<file path="src/rtl/sccb_target.sv">
// rtl/sccb_target.sv - SCCB register target: 3-phase writes to a strobe, 2-phase reads from a register file.
module sccb_target #(
  parameter logic [7:0] DEVICE_ID = 8'h42,
  parameter bit         ACK_EN    = 1'b1
) (
  input  logic       clk,
  input  logic       rst_n,
  input  logic       scl_in,
  input  logic       sda_in,
  output logic       sda_oe,
  output logic       wr_en,
  output logic [7:0] wr_addr,
  output logic [7:0] wr_data,
  output logic [7:0] rd_addr,
  input  logic [7:0] rd_data,
  output logic       busy
);

  typedef enum logic [2:0] {
    S_IDLE, S_ID, S_SUB, S_DATA, S_RD, S_IGNORE
  } state_e;

  state_e     state_q, state_d;
  // [0] and [1] form the synchronizer, [2] is the previous synced level
  logic [2:0] scl_q, scl_d, sda_q, sda_d;
  logic [3:0] bit_cnt_q, bit_cnt_d;
  logic [7:0] shift_q, shift_d;
  logic       ack_q, ack_d;
  logic       sda_oe_q, sda_oe_d;
  logic       wr_en_q, wr_en_d;
  logic [7:0] wr_addr_q, wr_addr_d;
  logic [7:0] wr_data_q, wr_data_d;
  logic [7:0] rd_addr_q, rd_addr_d;
  logic       busy_q, busy_d;

  logic       scl_rise, scl_fall, start_ev, stop_ev;
  logic [7:0] rx_byte;

  assign scl_rise = scl_q[1] & ~scl_q[2];
  assign scl_fall = ~scl_q[1] & scl_q[2];
  assign start_ev = scl_q[1] & sda_q[2] & ~sda_q[1];
  assign stop_ev  = scl_q[1] & ~sda_q[2] & sda_q[1];
  assign rx_byte  = {shift_q[6:0], sda_q[1]};

  always_comb begin
    scl_d     = {scl_q[1], scl_q[0], scl_in};
    sda_d     = {sda_q[1], sda_q[0], sda_in};
    state_d   = state_q;
    bit_cnt_d = bit_cnt_q;
    shift_d   = shift_q;
    ack_d     = ack_q;
    sda_oe_d  = sda_oe_q;
    wr_en_d   = 1'b0;
    wr_addr_d = wr_addr_q;
    wr_data_d = wr_data_q;
    rd_addr_d = rd_addr_q;
    busy_d    = busy_q;

    if (start_ev) begin
      sda_oe_d  = 1'b0;
      bit_cnt_d = 4'd0;
      ack_d     = 1'b0;
      state_d   = S_ID;
      busy_d    = 1'b1;
    end else if (stop_ev) begin
      sda_oe_d  = 1'b0;
      bit_cnt_d = 4'd0;
      ack_d     = 1'b0;
      state_d   = S_IDLE;
      busy_d    = 1'b0;
    end else if (ack_q) begin
      // State already points at the follow-on phase; this fall closes the 9th bit
      if (scl_fall) begin
        ack_d     = 1'b0;
        bit_cnt_d = 4'd0;
        sda_oe_d  = 1'b0;
        if (state_q == S_RD) begin
          shift_d   = rd_data;
          sda_oe_d  = ~rd_data[7];
          bit_cnt_d = 4'd1;
        end
      end
    end else begin
      case (state_q)
        S_ID, S_SUB, S_DATA: begin
          if (scl_rise && bit_cnt_q < 4'd8) begin
            shift_d   = rx_byte;
            bit_cnt_d = bit_cnt_q + 4'd1;
            if (bit_cnt_q == 4'd7 && state_q == S_SUB) begin
              rd_addr_d = rx_byte;
            end
            if (bit_cnt_q == 4'd7 && state_q == S_DATA) begin
              wr_en_d   = 1'b1;
              wr_addr_d = rd_addr_q;
              wr_data_d = rx_byte;
            end
          end else if (scl_fall && bit_cnt_q == 4'd8) begin
            ack_d    = 1'b1;
            sda_oe_d = ACK_EN;
            if (state_q == S_ID) begin
              if (shift_q == DEVICE_ID) begin
                state_d = S_SUB;
              end else if (shift_q == (DEVICE_ID | 8'h01)) begin
                state_d = S_RD;
              end else begin
                state_d  = S_IGNORE;
                ack_d    = 1'b0;
                sda_oe_d = 1'b0;
              end
            end else if (state_q == S_SUB) begin
              state_d = S_DATA;
            end else begin
              state_d = S_IGNORE;
            end
          end
        end
        S_RD: begin
          if (scl_fall) begin
            if (bit_cnt_q < 4'd8) begin
              shift_d   = {shift_q[6:0], 1'b0};
              sda_oe_d  = ~shift_q[6];
              bit_cnt_d = bit_cnt_q + 4'd1;
            end else begin
              sda_oe_d = 1'b0;
              state_d  = S_IGNORE;
            end
          end
        end
        default: begin
        end
      endcase
    end
  end

  always_ff @(posedge clk) begin
    if (!rst_n) begin
      state_q   <= S_IDLE;
      scl_q     <= 3'b111;
      sda_q     <= 3'b111;
      bit_cnt_q <= 4'd0;
      shift_q   <= 8'd0;
      ack_q     <= 1'b0;
      sda_oe_q  <= 1'b0;
      wr_en_q   <= 1'b0;
      wr_addr_q <= 8'd0;
      wr_data_q <= 8'd0;
      rd_addr_q <= 8'd0;
      busy_q    <= 1'b0;
    end else begin
      state_q   <= state_d;
      scl_q     <= scl_d;
      sda_q     <= sda_d;
      bit_cnt_q <= bit_cnt_d;
      shift_q   <= shift_d;
      ack_q     <= ack_d;
      sda_oe_q  <= sda_oe_d;
      wr_en_q   <= wr_en_d;
      wr_addr_q <= wr_addr_d;
      wr_data_q <= wr_data_d;
      rd_addr_q <= rd_addr_d;
      busy_q    <= busy_d;
    end
  end

  assign sda_oe  = sda_oe_q;
  assign wr_en   = wr_en_q;
  assign wr_addr = wr_addr_q;
  assign wr_data = wr_data_q;
  assign rd_addr = rd_addr_q;
  assign busy    = busy_q;

endmodule

</file>
<file path="config.mk">
export PLATFORM = asap7
export DESIGN_NAME = sccb_target
export DESIGN_NICKNAME = d
export VERILOG_FILES = /design/src/rtl/sccb_target.sv
export SDC_FILE = /design/constraint.sdc
export NUM_CORES = 1
export LEC_CHECK = 0
export BUFFER_PORTS_ARGS = -buffer_cell BUFx2_ASAP7_75t_R
export CORE_MARGIN = 1
export CORE_UTILIZATION = 60
export CORNER = BC
export CTS_CLUSTER_SIZE = 28
export DETAILED_ROUTE_END_ITERATION = 16
export MAX_ROUTING_LAYER = M5
export PLACE_DENSITY = 0.84
export REMOVE_ABC_BUFFERS = 1
export SETUP_SLACK_MARGIN = 10.0
export SLEW_MARGIN = 20
export SYNTH_ARGS = -nofsm -noshare
export SYNTH_HDL_FRONTEND = slang
export SYNTH_SLANG_ARGS = --single-unit
</file>
<file path="constraint.sdc">
# times in ps, capacitances in fF
create_clock -name clk -period 340 [get_ports clk]
set_input_delay 34 -clock clk [delete_from_list [all_inputs] [get_ports clk]]
set_output_delay 34 -clock clk [all_outputs]
set_load 5 [all_outputs]
</file>
==> reports/results.txt, run 1 <==
The total number of vias was 2372. The sink count of the clock tree is 49, and the maximum clock frequency is 4.07 GHz. The cell with the largest stage delay on the worst path was OR4x2_ASAP7_75t_R.

Power spread over the standard cell area amounts to 9150 mW/mm^2. For the netlist area before placement, the log shows 34.9 sq um. The layout has 310 filler cells. Total power for the finished layout comes to 351 uW. Buffers inserted during clock tree synthesis total 5. The global router's overall resource usage is 0.104. Post-CTS timing repair inserted 0 buffers for setup.

The core region is 55.1 sq um. After clock tree synthesis, the clock-pin slew on the worst setup and hold paths is 34 ps. In this run the remaining antenna-violating nets after routing total 0.

Final period utilization: 0.723. The max-slew violation count was 0. Number of global-route vias before repair: 2231. In the final timing run, aggregate negative setup slack is 0 ps. For the worst slack at placement, the log shows 103 ps. For the maximum clock insertion buffer count, the log shows 2. Startpoint class of the critical path: a flip-flop. The worst slew margin relative to its limit is 0.653, and the total iterations of the first detailed-routing run is 4.

The final layout contains routed wiring with a total length of 587 um. The width of the chip came out at 9.63 um. A synthesized cell averages 0.125 sq um. STA puts the critical path data arrival time at 280 ps. VDD sags by at most 2.14 mV. The worst setup path is captured at a flip-flop. The logs give 37.5 sq um for the placed cell area and 38.3 sq um for the area of all placed cells without fillers. After the last flow step, the layout net total stands at 321.

Gates resized during post-CTS repair numbered 0. The netlist uses 29 different library cells. The count of buffers added on input and output ports is 38. The buffer and inverter count on the worst path was 0. The shortest period the worst path allows was 246 ps. The initial standard-cell utilization of the core is 0.633, and the fraction of the yosys area taken by sequential cells is 0.410. The largest net degree at the start of global routing was 38; the maximum clock skew at final layout was 4.54 ps.

The post-synthesis sequential element count is 49. The largest single stage delay on the critical path is 67 ps. Of all nets on the critical path, the largest fanout is 32. Data on the critical path is required at its endpoint by 374 ps. The worst setup path is of the reg2reg kind. The worst hold path belongs to the class in2reg. Number of warnings issued by yosys: 1. The floorplan die area is 92.6 sq um.

The critical path goes through XOR2x1 -> OR4x1 -> OR4x2 -> NAND2x1 -> OA211x2. Share of post-route cells with drive strength above 1: 0.374. The number of maximum-capacitance constraint violations is 0, and the number of DRC violations after detailed routing is 0. TritonCTS built the clock tree.

The detailed router's first-iteration violation count was 85. The number of antenna diodes in the final layout is 0. The flow ran to the end, and the final reports show no timing, DRC or antenna violations. The HPWL after detailed placement is 417 um.

The number of instances in the synthesized netlist was 280; the synthesis-to-layout area growth was 9.82%. Global routing finished with a remaining overflow of 0. The congestion estimate from routability-driven global placement came to 0.547.

Family of cells with the greatest summed delay on the critical path: simple AND/OR/NAND/NOR gates. For the pin with the worst max-slew slack, the measured transition is 111 ps. The library cells used most frequently in the layout, excluding fill and tap cells, are DFFHQNx1_ASAP7_75t_R, INVx1_ASAP7_75t_R, BUFx2_ASAP7_75t_R.

The boundary pin count is 39, and the via density per instance is 6.52. The worst hold slack after final layout was 1.76 ps; the number of levels in the clock H-tree was 2. Setup repair after global routing left no endpoint under its margin. The wire length per cell after detailed routing was 1.61 um; the insertion delay to the later sink of the worst-skew pair was 43 ps. The library cell used most frequently in the layout, excluding fill and tap cells, is DFFHQNx1_ASAP7_75t_R. The die height is 9.63 um, and the global-route wire length before repair is 958 um. Clock tree synthesis selected as its root buffer the cell BUFx2_ASAP7_75t_R.

The leakage power was 0.0254 uW. Row generation in the floorplan step produced 27 rows. The hold violation count in the final report is 0. The worst path meets setup with 94.3 ps of slack. Final number of setup-violating endpoints: 0.
==> layer usage <==
layer	global-route usage	routed length [um]	share of wire	vias up
M6	-	0	0	0
M7	-	0	0	-
M5	0.0312	22	0.037	0
M4	0.0258	60	0.10	27
M2	0.185	230	0.39	1226
M1	-	-	-	994
M3	0.151	274	0.47	125
==> registers in the layout, summed over array words and instances (netlist names) <==
register / count
sda_q: 3
rd_addr: 8
bit_cnt_q: 4
ack_q: 1
wr_en: 1
wr_data: 8
scl_q: 3
wr_addr: 8
shift_q: 8
busy: 1
state_q: 3
sda_oe: 1
==> kinds of logic after synthesis <==
kind of cell,synth area share
AO/OA/AOI/OAI,0.224
XOR/XNOR,0.00501
buffers and inverters,0.109
AND/OR/NAND/NOR,0.253
flip-flops,0.410
==> report_power, final <==
group | total [uW] | internal (uW) | switching, uW
Sequential | 221 | 218 | 2.55
Clock | 109 | 33.1 | 75.9
Combinational | 20.9 | 8.86 | 12.1
Total | 351 | 260 | 90.5
==> area by class of cell <==
| class | instances | area [sq um] | area share |
|---|---|---|---|
| Sequential cell | 49 | 14.3 | 0.373 |
| Tap cell | 54 | 1.57 | 0.0411 |
| Clock inverter | 2 | 0.219 | 0.00571 |
| Clock buffer | 6 | 0.481 | 0.0126 |
| Timing Repair Buffer | 40 | 2.93 | 0.0765 |
| Inverter | 46 | 2.03 | 0.0529 |
| Multi-Input combinational cell | 167 | 16.8 | 0.438 |
==> cells in the mapped netlist <==
cell type             instances  share of area
AOI21x1_ASAP7_75t_R           2         0.0067
BUFx4f_ASAP7_75t_R            1         0.0033
DFFHQNx1_ASAP7_75t_R         49           0.41
AND5x1_ASAP7_75t_R            3          0.010
BUFx2_ASAP7_75t_R             8          0.017
AND3x1_ASAP7_75t_R            9          0.023
INVx1_ASAP7_75t_R            45          0.056
INVx2_ASAP7_75t_R             1         0.0017
OR4x2_ASAP7_75t_R             1         0.0033
NAND2x1_ASAP7_75t_R          42           0.11
AND4x1_ASAP7_75t_R            3         0.0088
OR4x1_ASAP7_75t_R             6          0.018
OR2x2_ASAP7_75t_R             4          0.010
AO22x1_ASAP7_75t_R            1         0.0038
AO21x1_ASAP7_75t_R           13          0.033
NOR2x1_ASAP7_75t_R            6          0.015
AOI211x1_ASAP7_75t_R          1         0.0050
OR3x1_ASAP7_75t_R             4          0.010
AO221x1_ASAP7_75t_R           2         0.0084
AOI22x1_ASAP7_75t_R           2         0.0084
OAI21x1_ASAP7_75t_R           2         0.0067
AO32x1_ASAP7_75t_R            3          0.010
OA21x2_ASAP7_75t_R            4          0.012
AND2x2_ASAP7_75t_R           20          0.050
BUFx3_ASAP7_75t_R             4          0.010
BUFx6f_ASAP7_75t_R            5          0.021
AO31x2_ASAP7_75t_R            1         0.0067
OA211x2_ASAP7_75t_R          37           0.12
XOR2x1_ASAP7_75t_R            1         0.0050
==> path summary, 6_finish.rpt <==
| path | endpoint | cells after the start | start | slack, ps |
|---|---|---|---|---|
| min | scl_q[0]$_SDFF_PN1_ | 2 | scl_in | 2 |
| max reg2reg | wr_data[3]$_SDFFE_PN0P_ | 5 | sda_q[1]$_SDFF_PN1_ | 94 |
| max | wr_data[3]$_SDFFE_PN0P_ | 5 | sda_q[1]$_SDFF_PN1_ | 94 |
| min reg2reg | sda_q[1]$_SDFF_PN1_ | 1 | sda_q[0]$_SDFF_PN1_ | 30 |
==> through the flow <==
| step | cells | utilization |
|---|---|---|
| final | 364 | 0.695 |
| after floorplan | 262 | - |
| after global placement | 355 | 0.681 |
| after CTS | 363 | 0.694 |
| after detailed placement | 355 | 0.681 |
| after global routing | 364 | 0.695 |
==> what timing repair did <==
item | in CTS | in global routing
hold buffers | 0 | 1
endpoints found under the hold margin | 0 | 1
setup endpoints to repair | 0 | 0
(Power assumes the default switching activity.)
==> run 2: changes to the inputs <==
- CORE_UTILIZATION: 60 -> 52
- PLACE_DENSITY: 0.84 -> 0.78
- clock period: 340 -> 220 ps (I/O delays scaled with it)
==> run 2 against run 1 <==
- die area rose by 12%
- first-iteration DRC count shrank 33%
- global-route usage fell by 0.70 points
- clock power rose by 72%
- via count grew 3.9%
- flip-flop and latch count did not move
- maximum frequency increased by 19%
- setup slack lost 80 ps
- critical path depth grew 1
- sequential share of layout area fell by 1.4 points
- largest power group unchanged
==> reports/results.txt, run 2 (synthesis gave the netlist of run 1 again) <==
The flow ran to the end, and the final reports show no timing, DRC or antenna violations. The detailed router used layers up to and including M5. The worst setup path is of the reg2reg kind. The actual transition at the worst max-transition pin was 58.4 ps (-52.6 ps); the width of the chip was 10.2 um (+5.9%). The hold violation count in the final report is 0 (unchanged), and the shortest period the worst path allows is 206 ps (-39.6 ps). The cell-internal power is 425 uW (+63%).

In this run the critical register-to-register path is captured at wr_data[4]$_SDFFE_PN0P_. The final wirelength is 605 um (+3.1%). Initial standard-cell utilization of the core: 0.528 (-0.105). For the peak ir drop on the vdd network, the log shows 3.37 mV (+58%). The source of the worst register-to-register timing path is bit_cnt_q[0]$_SDFFE_PP0P_. The detailed-routing wirelength on M2 was 244 um (+6.1%).

The path class of the lowest-slack min-delay path was in2reg. The detailed router's first-iteration violation count came out at 57 (-33%). The number of maximum-capacitance constraint violations is 0 (unchanged), and the final global-route overflow total is 0 (unchanged).

In this run the most critical hold path is launched from scl_in. The floorplan die area came out at 104 sq um (+12%). The total number of vias is 2464 (+3.9%).

For the global router's overall resource usage, the log shows 0.0975 (-0.00695). The largest net degree at the start of global routing is 37 (-2.6%). The number of DRC violations after detailed routing came out at 0 (unchanged). The logs give 14 ps (-80 ps) for the reg-to-reg setup timing slack and 60 um (unchanged) for the routed length on M4. The run gives 4.85 GHz (+19%) as the maximum clock frequency. The number of diodes added for antenna fixing was 0 (unchanged); the maximum clock insertion buffer count was 2 (unchanged).

For the power dissipated by switching net loads, the log shows 138 uW (+53%). The area occupied by registers was 14.3 sq um (+0.20%). The logs give 30 (+11%) for the count of standard-cell rows and 0.604 (-0.0908) for the core utilization of the finished layout. The total power density per cell area is 14100 mW/mm^2 (+54%), and the quantity of I/O buffers inserted on ports is 38 (unchanged). The maximum fanout along the worst path was 16 (-50%). The cell chosen for the clock root was BUFx2_ASAP7_75t_R.

The number of cells on the worst hold path works out to 3 (+1). The fraction of power spent switching nets came out at 0.245 (-0.0125). The worst-case hold path end point was scl_q[0]$_SDFF_PN1_. For the worst slew margin relative to its limit, the log shows 0.818 (+0.164). The run gives 4.22 ps (-0.317 ps) as the maximum clock skew at final layout. TritonCTS built the clock tree.

The number of global-route vias before repair is 2245 (+0.63%). Area taken by multi-input logic gates: 16.8 sq um (unchanged). The final period utilization came out at 0.937 (+0.214). The number of cell instances on the worst register-to-register path was 6 (+1). The number of buffers created by CTS was 5 (unchanged); the data required time of the worst path was 254 ps (-119 ps).

The via density per instance works out to 6.42 (-1.5%). Setup repair after global routing could not meet its margin everywhere. The worst setup path is captured at a flip-flop. The run gives 0 (unchanged) as the final number of setup-violating endpoints.

The count of fill cells added during filler insertion is 377 (+22%), and the clock network fraction of total power is 0.334 (+0.023). The tools report the routed length on M3 as 281 um (+2.6%). The tools report the total iterations of the first detailed-routing run as 4 (unchanged).

The arrival time reported for the critical path endpoint is 241 ps (-39 ps). The run gives 0 (unchanged) as the max-slew violation count. The share of post-route cells with drive strength above 1 was 0.407 (+0.0332). The die height works out to 10.2 um (+5.9%). The clock transition at the register clock pins on the worst setup and hold paths after CTS is 34 ps (about the same), and the sink count of the clock tree is 49 (unchanged). The wire length per cell after detailed routing is 1.58 um (-2.3%), and the residual antenna-violating net count after detailed routing is 0 (unchanged). The synthesis-to-layout area growth is 14.4%, and the boundary pin count is 39 (unchanged). For the number of nets in the layout, the log shows 335 (+4.4%).

Insertion delay to the later sink of the worst-skew pair: 43 ps (about the same). The sequential cell fraction of total power came out at 0.604 (-0.026). The total design power is 563 uW (+61%). The run gives 445 um (+6.7%) as the post-DP HPWL.

Number of levels in the clock H-tree: 2 (unchanged). The tools report the startpoint class of the critical path as a flip-flop. For the core region area, the log shows 66.0 sq um (+20%). The tools report the global-route wire length before repair as 1.00 mm (+4.4%).

For the leakage power, the log shows 0.0275 uW (+8.2%). The power share of the combinational group was 0.062 (+0.002); the routability-driven placement congestion ratio was 0.549 (+0.49%). The top cell types in the final layout, fill and taps aside, are DFFHQNx1_ASAP7_75t_R, BUFx2_ASAP7_75t_R, INVx1_ASAP7_75t_R.
==> run 2: worst max-delay path: stages (launching register included) <==
cell and delay (ps):
DFFHQNx1_ASAP7_75t_R 50, OR2x2_ASAP7_75t_R 23, OR4x1_ASAP7_75t_R 31, OR4x2_ASAP7_75t_R 36, BUFx4f_ASAP7_75t_R 21, NAND2x1_ASAP7_75t_R 11
OA211x2_ASAP7_75t_R 20
==> run 2: worst max-delay path by stage <==
stage / start / to / slack (ps) / depth (start not counted)
global route: bit_cnt_q[0]$_SDFFE_PP0P_ / wr_addr[7]$_SDFFE_PN0P_ / 10 / 6
floorplan: ack_q$_SDFF_PP0_ / wr_addr[0]$_SDFFE_PN0P_ / -56 / 5
CTS: sda_q[2]$_SDFF_PN1_ / wr_data[7]$_SDFFE_PN0P_ / 10 / 6
finish: bit_cnt_q[0]$_SDFFE_PP0P_ / wr_data[4]$_SDFFE_PN0P_ / 14 / 6
global placement: sda_q[2]$_SDFF_PN1_ / wr_data[7]$_SDFFE_PN0P_ / 14 / 6
detailed placement: sda_q[2]$_SDFF_PN1_ / wr_addr[5]$_SDFFE_PN0P_ / 13 / 6
==> run 2: through the flow <==
stage	setup TNS, ps	hold WS [ps]	cells	setup slack, ps	cell area, sq um
floorplan	-1279	16.8	262	-55.8	33.1
global placement	0	30.6	372	14.2	38.7
detailed placement	0	30.8	372	12.5	38.7
CTS	0	0.988	382	10.3	39.7
global route	0	1.11	384	9.88	39.9
finish	0	1.78	384	13.9	39.9
==> run 2: metal layers <==
layer | vias up | GRT usage
M7 | - | -
M6 | 0 | -
M5 | 0 | 0.0248
M4 | 22 | 0.0246
M3 | 136 | 0.145
M2 | 1284 | 0.171
M1 | 1022 | -
==> run 2: repair_timing <==
| action | CTS | global route |
|---|---|---|
| setup buffers | 0 | 1 |
| endpoints found under the hold margin | 2 | 1 |
| resized for setup | 0 | 4 |
| hold buffers | 2 | 1 |
| endpoints found under the setup margin | 0 | 14 |
==> run 2: final cells by class <==
| cell class | instances | share of cell area |
|---|---|---|
| multi-input cells | 167 | 0.421 |
| flip-flops and latches | 49 | 0.359 |
| clock buffers | 7 | 0.0168 |
| well taps | 60 | 0.0438 |
| inverters | 46 | 0.0508 |
| repair buffers | 54 | 0.106 |
| clock inverters | 1 | 0.00292 |
==> run 2: power groups by stage <==
stage / sequential (uW) / clock, uW / combinational (uW)
after floorplan: 354 / 0 / 21.2
after global placement: 354 / 0 / 33.1
after detailed placement: 354 / 0 / 33.2
after CTS: 341 / 190 / 34.0
after global routing: 341 / 198 / 36.4
final: 340 / 188 / 34.8
==> run 3: changes to the inputs <==
- RECOVER_POWER: not set -> 50
==> run 3 against run 2 <==
- clock-buffer cell count unchanged
- critical endpoint is now wr_addr[4]$_SDFFE_PN0P_
- combinational power about the same
- design area down 0.11%
- die area unchanged
- core utilization down 0.066 points
- highest routed layer unchanged
- critical path depth unchanged
==> reports/results.txt, run 3 (synthesis gave the netlist of run 1 again) <==
The total power density per cell area was 14100 mW/mm^2 (about the same). The source of the worst register-to-register timing path was bit_cnt_q[0]$_SDFFE_PP0P_. The run gives 255 ps (about the same) as the data required time of the worst path.

For the floorplan die area, the log shows 104 sq um (unchanged). The worst slew margin relative to its limit is 0.821 (+0.00361), and the count of fill cells added during filler insertion is 379 (+0.53%). The placed cell area was 38.7 sq um (unchanged). Peak ir drop on the vdd network: 3.37 mV (-0.12%). For the maximum clock insertion buffer count, the log shows 2 (unchanged).

The routability-driven placement congestion ratio was 0.549 (unchanged). The arrival time reported for the critical path endpoint came out at 241 ps (about the same). The flow ran to the end, and the final reports show no timing, DRC or antenna violations.

The delay of the slowest critical-path stage came out at 50 ps (about the same). For the sum of negative setup slack, the log shows 0 ps (unchanged). The shortest period the worst path allows works out to 206 ps (-0.0147 ps).

The residual antenna-violating net count after detailed routing was 0 (unchanged). The width of the chip works out to 10.2 um (unchanged). Category of the worst setup path capture point: a flip-flop.

The insertion delay to the later sink of the worst-skew pair came out at 43 ps (about the same). Setup repair after global routing could not meet its margin everywhere. The worst setup path is launched from a flip-flop. The total iterations of the first detailed-routing run is 4 (unchanged), and the clock network fraction of total power is 0.334 (about the same). The min-delay analysis places its worst path in the category in2reg.

The wire length per cell after detailed routing was 1.58 um (unchanged). For the hold violation count in the final report, the log shows 0 (unchanged). The max-slew violation count was 0 (unchanged); the clock transition at the register clock pins on the worst setup and hold paths after CTS was 34 ps (about the same).

The via density per instance was 6.37 (-0.69%); the number of buffers created by CTS was 5 (unchanged). The power dissipated by switching net loads was 138 uW (-0.19%); the final period utilization was 0.937 (about the same). The area occupied by registers is 14.3 sq um (-0.10%).

The final global-route overflow total came out at 0 (unchanged). The actual transition at the worst max-transition pin is 57.2 ps (-1.15 ps), and the global-route wire length before repair is 1.00 mm (unchanged). The number of DRC violations after detailed routing is 0 (unchanged), and the maximum clock skew at final layout is 4.28 ps (+0.0587 ps). For the sequential cell fraction of total power, the log shows 0.605 (about the same). The total number of vias is 2447 (-0.69%).

Walking the worst path, the cells encountered are OR2x2 -> OR4x1 -> OR4x2 -> BUFx4f -> NAND2x1 -> OA211x2. The final number of setup-violating endpoints came out at 0 (unchanged). TritonCTS built the clock tree. Sink count of the clock tree: 49 (unchanged). Cell with the largest stage delay on the worst path: DFFHQNx1_ASAP7_75t_R. The tools report the largest net degree at the start of global routing as 37 (unchanged). The run gives 0.061 (about the same) as the power share of the combinational group. The core region area was 66.0 sq um (unchanged); the boundary pin count was 39 (unchanged). The number of standard cells in the layout, taps in and fillers out is 384 (unchanged), and the number of maximum-capacitance constraint violations is 0 (unchanged). The tools report the number of nets in the layout as 335 (unchanged). In this run the most critical hold path is launched from scl_in.

Number of instances in the placed design: 372 (unchanged). The number of diodes added for antenna fixing came out at 0 (unchanged). The final wirelength is 605 um (unchanged).

The worst setup path startpoint was bit_cnt_q[0]$_SDFFE_PP0P_. For the leakage power, the log shows 0.0274 uW (-0.39%). Leaving out fill and tap cells, the most frequent cell in the layout is BUFx2_ASAP7_75t_R. The number of levels in the clock H-tree is 2 (unchanged). In the layout the commonest cells are BUFx2_ASAP7_75t_R, DFFHQNx1_ASAP7_75t_R, INVx1_ASAP7_75t_R.

The run gives 4.85 GHz (about the same) as the maximum clock frequency. The tools report the post-DP HPWL as 445 um (unchanged). The detailed router's first-iteration violation count is 57 (unchanged). For the number of global-route vias before repair, the log shows 2245 (unchanged).

The run gives 0.528 (unchanged) as the initial standard-cell utilization of the core. The share of post-route cells with drive strength above 1 is 0.404 (-0.00309). The cell-internal power is 425 uW (about the same). The quantity of I/O buffers inserted on ports came out at 38 (unchanged). The fraction of power spent switching nets was 0.245 (-0.000303); the area taken by multi-input logic gates was 16.8 sq um (unchanged).

The cell chosen for the clock root is BUFx2_ASAP7_75t_R. The run gives 30 (unchanged) as the count of standard-cell rows. The global router's overall resource usage was 0.0975 (unchanged); the area of all placed cells without fillers was 39.9 sq um (-0.11%). The classification of the worst setup path is reg2reg.

The die height was 10.2 um (unchanged); the synthesis-to-layout area growth was 14.3%. The maximum fanout along the worst path came out at 16 (unchanged).
run 3: per-layer routing:
metal | routed length, um | global-route usage | share of wire | up-vias
M1 | - | - | - | 1022
M2 | 246 | 0.171 | 0.41 | 1273
M3 | 280 | 0.145 | 0.46 | 130
M4 | 59 | 0.0246 | 0.098 | 22
M5 | 19 | 0.0248 | 0.031 | 0
M6 | 0 | - | 0 | 0
M7 | 0 | - | 0 | -
run 3: path summary, 6_finish.rpt:
kind                                                end  slack [ps]  cells after the start
worst max-delay path            wr_addr[4]$_SDFFE_PN0P_          14                      6
worst min-delay path                scl_q[0]$_SDFF_PN1_           2                      3
worst max register to register  wr_addr[4]$_SDFFE_PN0P_          14                      6
worst min register to register      sda_q[1]$_SDFF_PN1_          32                      1
run 3: critical path, delay by kind of cell, from the launching register on:
family | cells | cell delay (ps)
AND/OR/NAND/NOR | 4 | 101
flip-flops | 1 | 50
buffers and inverters | 1 | 21
AO/OA/AOI/OAI | 1 | 20
run 3: area by class of cell:
cell class | instances | area share
flip-flops and latches | 49 | 0.359
repair buffers | 54 | 0.106
clock buffers | 7 | 0.0168
clock inverters | 1 | 0.00293
multi-input cells | 167 | 0.421
inverters | 46 | 0.0508
well taps | 60 | 0.0439
run 3: timing repair:
item | 4_1_cts | 5_1_grt
endpoints found under the hold margin | 2 | 1
setup endpoints to repair | 0 | 14
hold buffers | 2 | 1
setup buffers | 0 | 1
resized for setup | 0 | 4
run 3: power groups by stage:
stage | Clock (uW) | Sequential, uW | Combinational (uW)
global placement | 0 | 354 | 33.1
floorplan | 0 | 354 | 21.2
global route | 198 | 341 | 36.2
CTS | 190 | 341 | 34.0
finish | 188 | 340 | 34.6
detailed placement | 0 | 354 | 33.2
run 3: per-stage QoR:
step	setup slack [ps]	hold WS (ps)	power [uW]	util
after global routing	9.88	1.11	575	0.604
after detailed placement	12.5	30.8	387	0.587
after global placement	14.2	30.6	387	0.587
after floorplan	-55.8	16.8	375	-
after CTS	10.3	0.988	564	0.601
final	13.9	1.76	563	0.604
